===== src/rtl/cpu_run_controller_pkg.sv =====
// cpu_run_controller_pkg: command, state and CPU error types shared by the run controller.
package cpu_run_controller_pkg;
  typedef enum logic [1:0] {
    CMD_RESET = 2'd0,
    CMD_RUN   = 2'd1,
    CMD_STEP  = 2'd2,
    CMD_HALT  = 2'd3
  } ctrl_cmd_e;
  typedef enum logic [2:0] {
    RESETTING = 3'd0,
    HALTED    = 3'd1,
    RUNNING   = 3'd2,
    STEPPING  = 3'd3,
    STOPPED   = 3'd4,
    FAULT     = 3'd5
  } ctrl_state_e;
  typedef struct packed {
    logic decoder;
    logic alu;
  } cpu_error_t;
  function automatic logic [7:0] step_load(input logic [7:0] n);
    return (n == 8'd0) ? 8'd1 : n;
  endfunction
endpackage


===== src/rtl/cpu_run_controller_if.sv =====
// cpu_run_controller_if: host command handshake, CPU control/status and debug outputs.
interface cpu_run_controller_if #(parameter int CNT_W = 32);
  import cpu_run_controller_pkg::*;
  logic             cmd_valid;
  logic             cmd_ready;
  ctrl_cmd_e        cmd;
  logic [7:0]       step_count;
  logic             cpu_stop;
  cpu_error_t       cpu_error;
  logic             cpu_clk_en;
  logic             cpu_reset;
  ctrl_state_e      state;
  cpu_error_t       error_latched;
  logic [CNT_W-1:0] cycle_count;
  modport master (
    output cmd_valid, cmd, step_count, cpu_stop, cpu_error,
    input  cmd_ready, cpu_clk_en, cpu_reset, state, error_latched, cycle_count
  );
  modport slave (
    input  cmd_valid, cmd, step_count, cpu_stop, cpu_error,
    output cmd_ready, cpu_clk_en, cpu_reset, state, error_latched, cycle_count
  );
endinterface


===== src/rtl/cpu_run_controller_saturating_counter.sv =====
// saturating_counter: up-counter that holds at all-ones, with synchronous clear taking priority.
module saturating_counter #(parameter int W = 32) (
  input  logic         clk,
  input  logic         i_clear,
  input  logic         i_inc,
  output logic [W-1:0] o_count
);
  logic [W-1:0] r_count;
  always_ff @(posedge clk) begin
    r_count <= i_clear ? '0 : (i_inc && !(&r_count)) ? r_count + 1'b1 : r_count;
  end
  assign o_count = r_count;
endmodule


===== src/rtl/cpu_run_controller.sv =====
// cpu_run_controller: sequences CPU reset/run/step/halt by gating its clock enable.
// Define CPU_CYCLE_COUNTER_EN to build the saturating cycle_count; otherwise it is tied to 0.
module cpu_run_controller
  import cpu_run_controller_pkg::*;
#(
  parameter int RESET_CYCLES = 2,
  parameter int CNT_W        = 32
) (
  input logic                clk,
  input logic                reset,
  cpu_run_controller_if.slave bus
);
  ctrl_state_e r_state;
  ctrl_state_e w_nxt_state;
  logic [3:0]  r_rst_cnt;
  logic [3:0]  w_nxt_rst_cnt;
  logic [7:0]  r_step_cnt;
  logic [7:0]  w_nxt_step_cnt;
  cpu_error_t  r_err;
  cpu_error_t  w_nxt_err;
  logic        w_acc;
  logic        w_active;
  logic        w_run_en;
  assign w_acc    = bus.cmd_valid && bus.cmd_ready;
  assign w_active = (r_state == RUNNING) || (r_state == STEPPING);
  assign w_run_en = !bus.cpu_stop && !(|bus.cpu_error);
  always_ff @(posedge clk) begin
    if (reset) begin
      r_state    <= RESETTING;
      r_rst_cnt  <= 4'(RESET_CYCLES);
      r_step_cnt <= '0;
      r_err      <= '0;
    end else begin
      r_state    <= w_nxt_state;
      r_rst_cnt  <= w_nxt_rst_cnt;
      r_step_cnt <= w_nxt_step_cnt;
      r_err      <= w_nxt_err;
    end
  end
  // A visible stop or error outranks any command in the active states, including CMD_RESET.
  always_comb begin
    w_nxt_state    = r_state;
    w_nxt_rst_cnt  = r_rst_cnt;
    w_nxt_step_cnt = r_step_cnt;
    w_nxt_err      = r_err;
    unique case (r_state)
      RESETTING: begin
        w_nxt_rst_cnt = r_rst_cnt - 4'd1;
        if (r_rst_cnt <= 4'd1) w_nxt_state = HALTED;
      end
      HALTED: begin
        if (w_acc && bus.cmd == CMD_RUN) w_nxt_state = RUNNING;
        if (w_acc && bus.cmd == CMD_STEP) begin
          w_nxt_state    = STEPPING;
          w_nxt_step_cnt = step_load(bus.step_count);
        end
      end
      RUNNING, STEPPING: begin
        if (|bus.cpu_error) begin
          w_nxt_state = FAULT;
          w_nxt_err   = bus.cpu_error;
        end else if (bus.cpu_stop) begin
          w_nxt_state = STOPPED;
        end else if (w_acc && bus.cmd == CMD_HALT) begin
          w_nxt_state = HALTED;
        end else if (r_state == STEPPING) begin
          w_nxt_step_cnt = r_step_cnt - 8'd1;
          if (r_step_cnt <= 8'd1) w_nxt_state = HALTED;
        end
      end
      default: ;
    endcase
    if (w_acc && bus.cmd == CMD_RESET && !(w_active && !w_run_en)) begin
      w_nxt_state    = RESETTING;
      w_nxt_rst_cnt  = 4'(RESET_CYCLES);
      w_nxt_step_cnt = '0;
      w_nxt_err      = '0;
    end
  end
  assign bus.cpu_reset     = reset || (r_state == RESETTING);
  assign bus.cmd_ready     = !bus.cpu_reset;
  assign bus.cpu_clk_en    = bus.cpu_reset || (w_active && w_run_en);
  assign bus.state         = r_state;
  assign bus.error_latched = r_err;
`ifdef CPU_CYCLE_COUNTER_EN
  logic w_enter_rst;
  assign w_enter_rst = reset || (w_nxt_state == RESETTING && r_state != RESETTING);
  saturating_counter #(.W(CNT_W)) u_cycle_cnt (
    .clk     (clk),
    .i_clear (w_enter_rst),
    .i_inc   (bus.cpu_clk_en && !bus.cpu_reset),
    .o_count (bus.cycle_count)
  );
`else
  assign bus.cycle_count = '0;
`endif
endmodule


===== src/flat_wrapper.sv =====
// flat-port wrapper written by rule: the top's interface ports become plain ports
module cpu_run_controller_flat import cpu_run_controller_pkg::*;
#(
  parameter int RESET_CYCLES = 2,
  parameter int CNT_W        = 32
)
  (clk, reset, bus_cmd_valid, bus_cmd, bus_step_count, bus_cpu_stop, bus_cpu_error, bus_cmd_ready, bus_cpu_clk_en, bus_cpu_reset, bus_state, bus_error_latched, bus_cycle_count);
  cpu_run_controller_if #(.CNT_W(CNT_W)) bus_i ();
  input logic clk;
  input logic reset;
  input wire logic [$bits(bus_i.cmd_valid)-1:0] bus_cmd_valid;
  input wire logic [$bits(bus_i.cmd)-1:0] bus_cmd;
  input wire logic [$bits(bus_i.step_count)-1:0] bus_step_count;
  input wire logic [$bits(bus_i.cpu_stop)-1:0] bus_cpu_stop;
  input wire logic [$bits(bus_i.cpu_error)-1:0] bus_cpu_error;
  output wire logic [$bits(bus_i.cmd_ready)-1:0] bus_cmd_ready;
  output wire logic [$bits(bus_i.cpu_clk_en)-1:0] bus_cpu_clk_en;
  output wire logic [$bits(bus_i.cpu_reset)-1:0] bus_cpu_reset;
  output wire logic [$bits(bus_i.state)-1:0] bus_state;
  output wire logic [$bits(bus_i.error_latched)-1:0] bus_error_latched;
  output wire logic [$bits(bus_i.cycle_count)-1:0] bus_cycle_count;
  assign bus_i.cmd_valid = bus_cmd_valid;
  assign bus_i.cmd = bus_cmd;
  assign bus_i.step_count = bus_step_count;
  assign bus_i.cpu_stop = bus_cpu_stop;
  assign bus_i.cpu_error = bus_cpu_error;
  assign bus_cmd_ready = bus_i.cmd_ready;
  assign bus_cpu_clk_en = bus_i.cpu_clk_en;
  assign bus_cpu_reset = bus_i.cpu_reset;
  assign bus_state = bus_i.state;
  assign bus_error_latched = bus_i.error_latched;
  assign bus_cycle_count = bus_i.cycle_count;
  cpu_run_controller #(.RESET_CYCLES(RESET_CYCLES), .CNT_W(CNT_W)) u_core (.clk(clk), .reset(reset), .bus(bus_i));
endmodule

===== config.mk =====
export PLATFORM = asap7
export DESIGN_NAME = cpu_run_controller_flat
export DESIGN_NICKNAME = d
export VERILOG_FILES = /design/src/rtl/cpu_run_controller_pkg.sv /design/src/rtl/cpu_run_controller_if.sv /design/src/rtl/cpu_run_controller_saturating_counter.sv /design/src/rtl/cpu_run_controller.sv /design/src/flat_wrapper.sv
export SDC_FILE = /design/constraint.sdc
export NUM_CORES = 1
export LEC_CHECK = 0
export ABC_CLOCK_PERIOD_IN_PS = 260
export BUFFER_PORTS_ARGS = -buffer_cell BUFx2_ASAP7_75t_R
export CAP_MARGIN = 20
export CELL_PAD_IN_SITES_DETAIL_PLACEMENT = 1
export CELL_PAD_IN_SITES_GLOBAL_PLACEMENT = 1
export CORE_MARGIN = 1
export CORE_UTILIZATION = 38
export CORNER = BC
export CTS_CLUSTER_DIAMETER = 15
export DETAILED_ROUTE_END_ITERATION = 10
export PLACE_DENSITY_LB_ADDON = 0.1
export SLEW_MARGIN = 20
export SYNTH_ARGS = -nofsm -noshare
export SYNTH_HDL_FRONTEND = slang
export SYNTH_SLANG_ARGS = --single-unit

===== constraint.sdc =====
# times in ps, capacitances in fF
create_clock -name clk -period 260 [get_ports clk]
set_input_delay 0 -clock clk [delete_from_list [all_inputs] [get_ports clk]]
set_output_delay 0 -clock clk [all_outputs]
set_load 0.5 [all_outputs]

==> impl_results.md, run 1 <==
- Status: complete, no violations
- CTS Buffer Depth: 2
- Final setup margin: roughly 34 ps
- Vias: 1599
- Die Width: 9.41 µm
- Slew @ Worst Pin: between 70 and 80 ps
- Post-route insts no fill: 265
- Maximum clock rate: about 4400 MHz
- Setup violations, final: 0
- M2 Routed Length: ~170 µm
- CTS tree: done
- End of the worst register-to-register path: u_core.r_step_cnt[0]
- Hold Path Sink: u_core.r_step_cnt[6]
- DRT Pass-1 Iters: 3
- Multi-input logic area: between 10 and 15 µm²
- Max-slew violation count: 0
- Die Area: 88.5 µm²
- Row cnt: 27
- Register area: 4.96 µm²
- CP max FO: 11
- Post-CTS sizing: 0
- Cts bufs inserted: 3
- Clock-pin slew on the worst setup and hold paths: around 24 ps
- # IOs: 56
- Share of cells above drive strength 1: 37.4%
- Area of the mapped netlist: around 21 µm²
- Critical Path AT: between 200 and 300 ps
- Synth cell types: 32
- Clock sinks: 17
- Area growth syn-to-layout: 12.8%
- Hold Crit Depth: 4
- Port Buffer Count: 23
- Routability congestion estimate: 0.548
- Setup bufs post-CTS: 0
- Core area: 53.5 µm²
- Number of global-route vias before repair: around 1600
- Clock latency at the later pin of the worst-skew pair: between 30 and 40 ps
- Fin crit share: 87.0%
- # DRC: 0
- Pin count of the biggest net entering global routing: 18
- Fin. Hold Viols: 0
- Mapped Cells: 185
- Avg WL per Cell: between 1.5 and 2 µm
- Post-Syn Area per Cell: between 0.1 and 0.15 µm²
- R2R setup slack: 34 ps
- Final min period: 226 ps
- Worst min path class: input port to flip-flop
- RR Startpoint: u_core.bus.state[1]
- Dpl cells: roughly 260
- M3 WL post-DR: 229 µm
- PwrDens: 24200 nW/µm²
- Static Leak: between 10 and 15 nW
- Hold path start: bus_step_count[6]
- Vias per std cell: 6.03
- Iter 0 DRT Violations: 38
- ANT cells: 0
- Final clock skew: between 2 and 3 ps
- Setup CP Type: flip-flop to flip-flop
- Fin Setup TNS: 0 ps
- Fin util: 44.0%
- Routed Antenna Nets: 0
- First-pass GRT wire length: 756 µm
- Worst setup EP type: flip-flop
- Hold_buf cts: 5
- Ys Warns: 1
- Ys async rst share: 0%
- DR WL M4: 43 µm
- DP Wirelength: 379 µm
- Worst reg2reg path depth: 5
- Sequential fraction of the synthesis area: 23.8%
- Global route total overflow: 0
- Synth Register Bits: 17
- Pre-CTS setup slack: 31.2 ps
- Type of origin of the critical path: flip-flop
- # nets final: 228
- Die Ht: between 9 and 10 µm
- Initial core utilization: 39.0%
- GRT Util Overall: 6.66%
- Max IR drop VDD: between 3 and 4 mV
- Max_cap viols: 0
- Clock root cell: BUFx2
- Synth Flop Type: DFFHQNx1
- Unrepaired setup endpoints after global routing: false
- H-tree Lvls: 1
- Slew margin rel.: 75.4%
- Fillers: 380
- Req. time, crit path: 294 ps
- Post-Route WL: 474 µm
layer usage:
layer	vias to the layer above	share of wire [%]	GRT usage (%)
M1	628	-	-
M2	842	36	13.1
M3	94	48	13.9
M4	35	9.1	2.70
M5	0	5.7	2.43
M6	0	0	0
M7	-	0	0
stage by stage:
step                      power [W]  instance area (µm²)  hold slack [ps]
after detailed placement   0.000496                 22.7             29.5
final                      0.000570                 23.5             2.92
after global routing       0.000589                 23.5             3.12
after global placement     0.000490                 22.7             28.5
after CTS                  0.000570                 23.5             2.50
after floorplan            0.000462                 22.2             12.3
synth_stat cells (2+ instances only):
library cell | number | area [µm²]
INVx1 | 19 | 0.831
NOR3x1 | 2 | 0.321
AO31x2 | 2 | 0.467
OR3x1 | 7 | 0.612
AOI21x1 | 3 | 0.350
XNOR2x2 | 4 | 0.642
OA21x2 | 9 | 0.919
BUFx2 | 37 | 2.70
OAI21x1 | 6 | 0.700
AND2x2 | 13 | 1.14
AND4x1 | 3 | 0.306
OA211x2 | 6 | 0.700
NAND2x1 | 8 | 0.700
OR3x4 | 3 | 0.394
DFFHQNx1 | 17 | 4.96
AO21x1 | 9 | 0.787
OR4x1 | 2 | 0.204
OA31x2 | 4 | 0.875
AO32x1 | 3 | 0.350
AND5x1 | 3 | 0.350
NOR2x1 | 3 | 0.262
AND3x1 | 12 | 1.05
final cells by class:
class                   count  area share, %
clock buffers               4           1.92
well taps                  54           6.69
repair buffers             29           9.05
inverters                  19           3.53
flip-flops and latches     17           21.1
tie cells                  32           5.95
multi-input cells         110           51.8
kinds of logic after synthesis:
logic type / Yosys count / synth area share (%)
AND/OR/NAND/NOR: 61 / 28.4
other: 1 / 0.210
XOR/XNOR: 5 / 3.84
AO/OA/AOI/OAI: 44 / 26.2
buffers and inverters: 57 / 17.6
flip-flops: 17 / 23.8
power by group:
part           switching (W)  internal [W]
clock network      0.0000347     0.0000416
logic               0.000162      0.000167
registers          0.0000264      0.000138
worst max-delay path by stage:
stage                              startpoint                   end  slack, ps  cells past startpoint
final                     u_core.bus.state[1]  u_core.r_step_cnt[0]         34                      5
after detailed placement  u_core.bus.state[1]  u_core.r_step_cnt[0]         31                      5
after global routing      u_core.bus.state[1]  u_core.r_step_cnt[0]         27                      5
after global placement    u_core.bus.state[1]  u_core.r_step_cnt[0]         35                      5
after CTS                 u_core.bus.state[1]  u_core.r_step_cnt[0]         35                      5
after floorplan           u_core.bus.state[1]  u_core.r_step_cnt[0]         63                      6
cell usage in the layout, fill, tap and decap left out, types with 2 or more instances in the layout:
master    count
NAND2x1       8
DFFHQNx1     17
OR4x1         2
OA211x2       6
NOR2x1        3
BUFx2        31
AOI21x1       3
XNOR2x2       4
OA21x2        9
INVx1        19
OR3x4         3
NOR3x1        2
OA31x2        4
AO32x1        3
OR3x1         7
AND3x1       12
AND4x1        3
TIELOx1      32
AND2x2       13
AND5x1        3
AO21x1        9
AO31x2        2
OAI21x1       6
flip-flops by register name (all words and copies together), names as in the netlist:
signal,count
u_core.r_step_cnt,8
u_core.r_rst_cnt,4
u_core.bus.state,3
u_core.bus.error_latched,2
worst max-delay path, cell delays in order, from the launching register on:
cell and delay, ps:
DFFHQNx1 65, INVx1 40, OR5x1 44, AND2x4 23, OR4x1 27, OA211x2 26
(Power assumes the default switching activity.)
==> run 2, diff against run 1 <==
ABC_AREA = 1   (was default)
CORE_UTILIZATION = 39   (was 38)
==> impl_results.md, run 2 <==
- Status: complete, no violations
- Global route total overflow: 0 (unchanged)
- Power share of the combinational group: 49.3% (-8.4 points)
- Post-Route WL: 431 µm (-9.1%)
- Final min period: 219 ps (-7.27 ps)
- Cts bufs inserted: 3 (unchanged)
- Net switching power: 0.000198 W (-11%)
- Core area: 57.6 µm² (+7.5%)
- Most common cell after layout, fill and taps aside: BUFx2
- Share of the synthesized area in the top cell type: 21.7% (-2.1 points)
- Fillers: 440 (+16%)
- Most used cell along the critical path: OAI21x1
- # nets final: 263 (+15%)
- Internal power contribution: 0.000308 W (-11%)
- Worst path buffer plus inverter count: 2 (+1)
- Iter 0 DRT Violations: 33 (-13%)
- CP max-delay cell: DFFHQNx1
- Clock share of power: 20.3% (+6.9 points)
- # IOs: 56 (unchanged)
- GRT Util Overall: 5.98% (-0.68 points)
- Routed Antenna Nets: 0 (unchanged)
- CP max stage delay: 64 ps (about the same)
- Initial core utilization: 39.7% (+0.74 points)
- Setup violations, final: 0 (unchanged)
- Post-CTS sizing: 0 (unchanged)
- Slew @ Worst Pin: 63.7 ps (-15.0 ps)
- Unrepaired setup endpoints after global routing: false
- Fin Setup TNS: 0 ps (unchanged)
- Area of the mapped netlist: 22.9 µm² (+9.6%)
- Placed Instance Area: 25.0 µm² (+9.9%)
- PwrDens: 19200 nW/µm² (-21%)
- Static Leak: 15.2 nW (+5.7%)
- Sequential cell fraction of total power: 30.4% (+1.5 points)
- Sw frac: 39.1% (about the same)
- Avg WL per Cell: 1.43 µm (-20%)
- Worst min path class: input port to flip-flop
- Mapped Cells: 211 (+14%)
- M3 WL post-DR: 184 µm (-20%)
- Number of global-route vias before repair: 1629 (-0.18%)
- Share of cells above drive strength 1: 28.5% (-9.0 points)
- Routability congestion estimate: 0.520 (-5.0%)
- Row cnt: 28 (+3.7%)
- CP max FO: 14 (+3)
- Die Ht: 9.66 µm (+2.6%)
- Synth cell types: 31 (-3.1%)
- Port Buffer Count: 23 (unchanged)
- Max reg flops: 8 (unchanged)
- Synth Flop Type: DFFHQNx1
- Post-Syn Area per Cell: 0.108 µm² (-3.9%)
- ANT cells: 0 (unchanged)
- Count leader, synth: BUFx2
- Crit-path cells: NAND2x2 -> OAI21x1 -> INVx4 -> NAND2x2 -> OAI21x1 -> OAI21x1 -> BUFx3 -> AND2x2 -> NOR2x1
- # DRC: 0 (unchanged)
- Die Area: 93.2 µm² (+5.3%)
- Clock sinks: 17 (unchanged)
- Max_cap viols: 0 (unchanged)
- Final clock skew: 2.83 ps (+0.293 ps)
- Die Width: 9.66 µm (+2.6%)
- Pin count of the biggest net entering global routing: 15 (-3)
- Type of origin of the critical path: flip-flop
- Maximum clock rate: 4570 MHz (+3.3%)
- Yosys top cell by area: DFFHQNx1
- Max IR drop VDD: 3.38 mV (-15%)
- Setup CP Type: flip-flop to flip-flop
- Ys async rst share: 0% (unchanged)
- Synth Register Bits: 17 (unchanged)
- DR WL M4: 44 µm (+2.3%)
- Clock latency at the later pin of the worst-skew pair: 34 ps (about the same)
- CTS tree: done
- DP Wirelength: 361 µm (-4.9%)
- CTS Buffer Depth: 2 (unchanged)
- Req. time, crit path: 287 ps (-8 ps)
- Max-slew violation count: 0 (unchanged)
- Critical Path AT: 246 ps (-15 ps)
- Slew margin rel.: 80.1% (+4.7 points)
- Dpl cells: 288 (+13%)
- M2 Routed Length: 175 µm (+1.2%)
- Top reg by flops: u_core.r_step_cnt
- Most frequent cells in the layout: BUFx2 (36), TIELOx1 (32), NOR2x1 (27)
- Fin crit share: 84.2% (-2.8 points)
- DRT Pass-1 Iters: 3 (unchanged)
- Vias: 1606 (+0.44%)
- Fin. Hold Viols: 0 (unchanged)
- Vias per std cell: 5.32 (-12%)
- Sequential fraction of the synthesis area: 21.7% (-2.1 points)
- Worst setup EP type: flip-flop
- Most common library cells after synthesis: BUFx2 (32), NOR2x1 (27), INVx1 (23), NAND2x1 (20), DFFHQNx1 (17)
- Clock-pin slew on the worst setup and hold paths: 25 ps (about the same)
- H-tree Lvls: 1 (unchanged)
- Clock root cell: BUFx2
- CP delay by family, top: flip-flops
- Top post-synthesis cells by area: DFFHQNx1 (22%), NOR2x1 (10%), BUFx2 (10%), OAI21x1 (8.2%), NAND2x1 (7.7%)
- Post-Layout Inst Area: 26.3 µm² (+12%)
- Ys Warns: 1 (unchanged)
- Post-route insts no fill: 302 (+14%)
- Area growth syn-to-layout: 15.2%
- First-pass GRT wire length: 695 µm (-8.1%)
-- run 2: metrics by stage --
step,hold slack (ps),utilization (%),total power (W),setup WS (ps)
floorplan,12.2,-,0.000382,61.2
global placement,31.7,43.4,0.000405,41.9
detailed placement,31.9,43.4,0.000406,40.1
CTS,3.09,45.8,0.000510,40.7
global route,4.51,45.8,0.000524,32.1
finish,3.84,45.8,0.000505,41.0
-- run 2: per-layer routing --
metal | up-vias | part of all wire, % | GRT usage [%]
M6 | 0 | 0 | 0
M7 | - | 0 | 0
M5 | 0 | 6.3 | 2.51
M2 | 821 | 41 | 13.3
M1 | 672 | - | -
M4 | 35 | 10 | 2.86
M3 | 78 | 43 | 10.7
-- run 2: area by class of cell --
class,instances,area (µm²),area share (%)
multi-input cells,128,13.6,51.6
flip-flops and latches,17,4.96,18.8
repair buffers,37,2.76,10.5
well taps,56,1.63,6.20
tie cells,32,1.40,5.31
inverters,28,1.34,5.09
clock buffers,4,0.656,2.49
-- run 2: power groups by stage --
stage          Sequential [W]  Combinational [W]  Clock [W]
3_5_place_dp         0.000159           0.000247          0
4_1_cts              0.000154           0.000251   0.000104
5_1_grt              0.000156           0.000262   0.000107
3_3_place_gp         0.000158           0.000247          0
6_report             0.000154           0.000249   0.000102
2_1_floorplan        0.000153           0.000228          0
-- run 2: worst paths after layout --
check | startpoint | to | slack [ps] | depth (start not counted)
setup / recovery | u_core.bus.state[2] | u_core.r_step_cnt[3] | 41 | 9
hold reg to reg | u_core.r_rst_cnt[3] | u_core.r_rst_cnt[3] | 51 | 2
setup reg to reg | u_core.bus.state[2] | u_core.r_step_cnt[3] | 41 | 9
hold / removal | reset | u_core.bus.state[0] | 4 | 5
-- run 2: repair_timing --
action,4_1_cts,5_1_grt
hold endpoints to repair,14,0
hold buffers,10,0
setup buffers,0,0
-- run 2: kinds of logic after synthesis --
logic type	count (synthesis)	synth area share [%]
other cells	1	0.191
flops	17	21.7
compound gates	44	22.3
xor+xnor	5	3.51
buf+inv	65	18.6
simple gates	79	33.7
-- run 2: tightest hold or removal path, cell delays in order --
cell and delay, ps:
BUFx2 10, BUFx2 13, AOI21x1 8, INVx2 12, AOI21x1 8
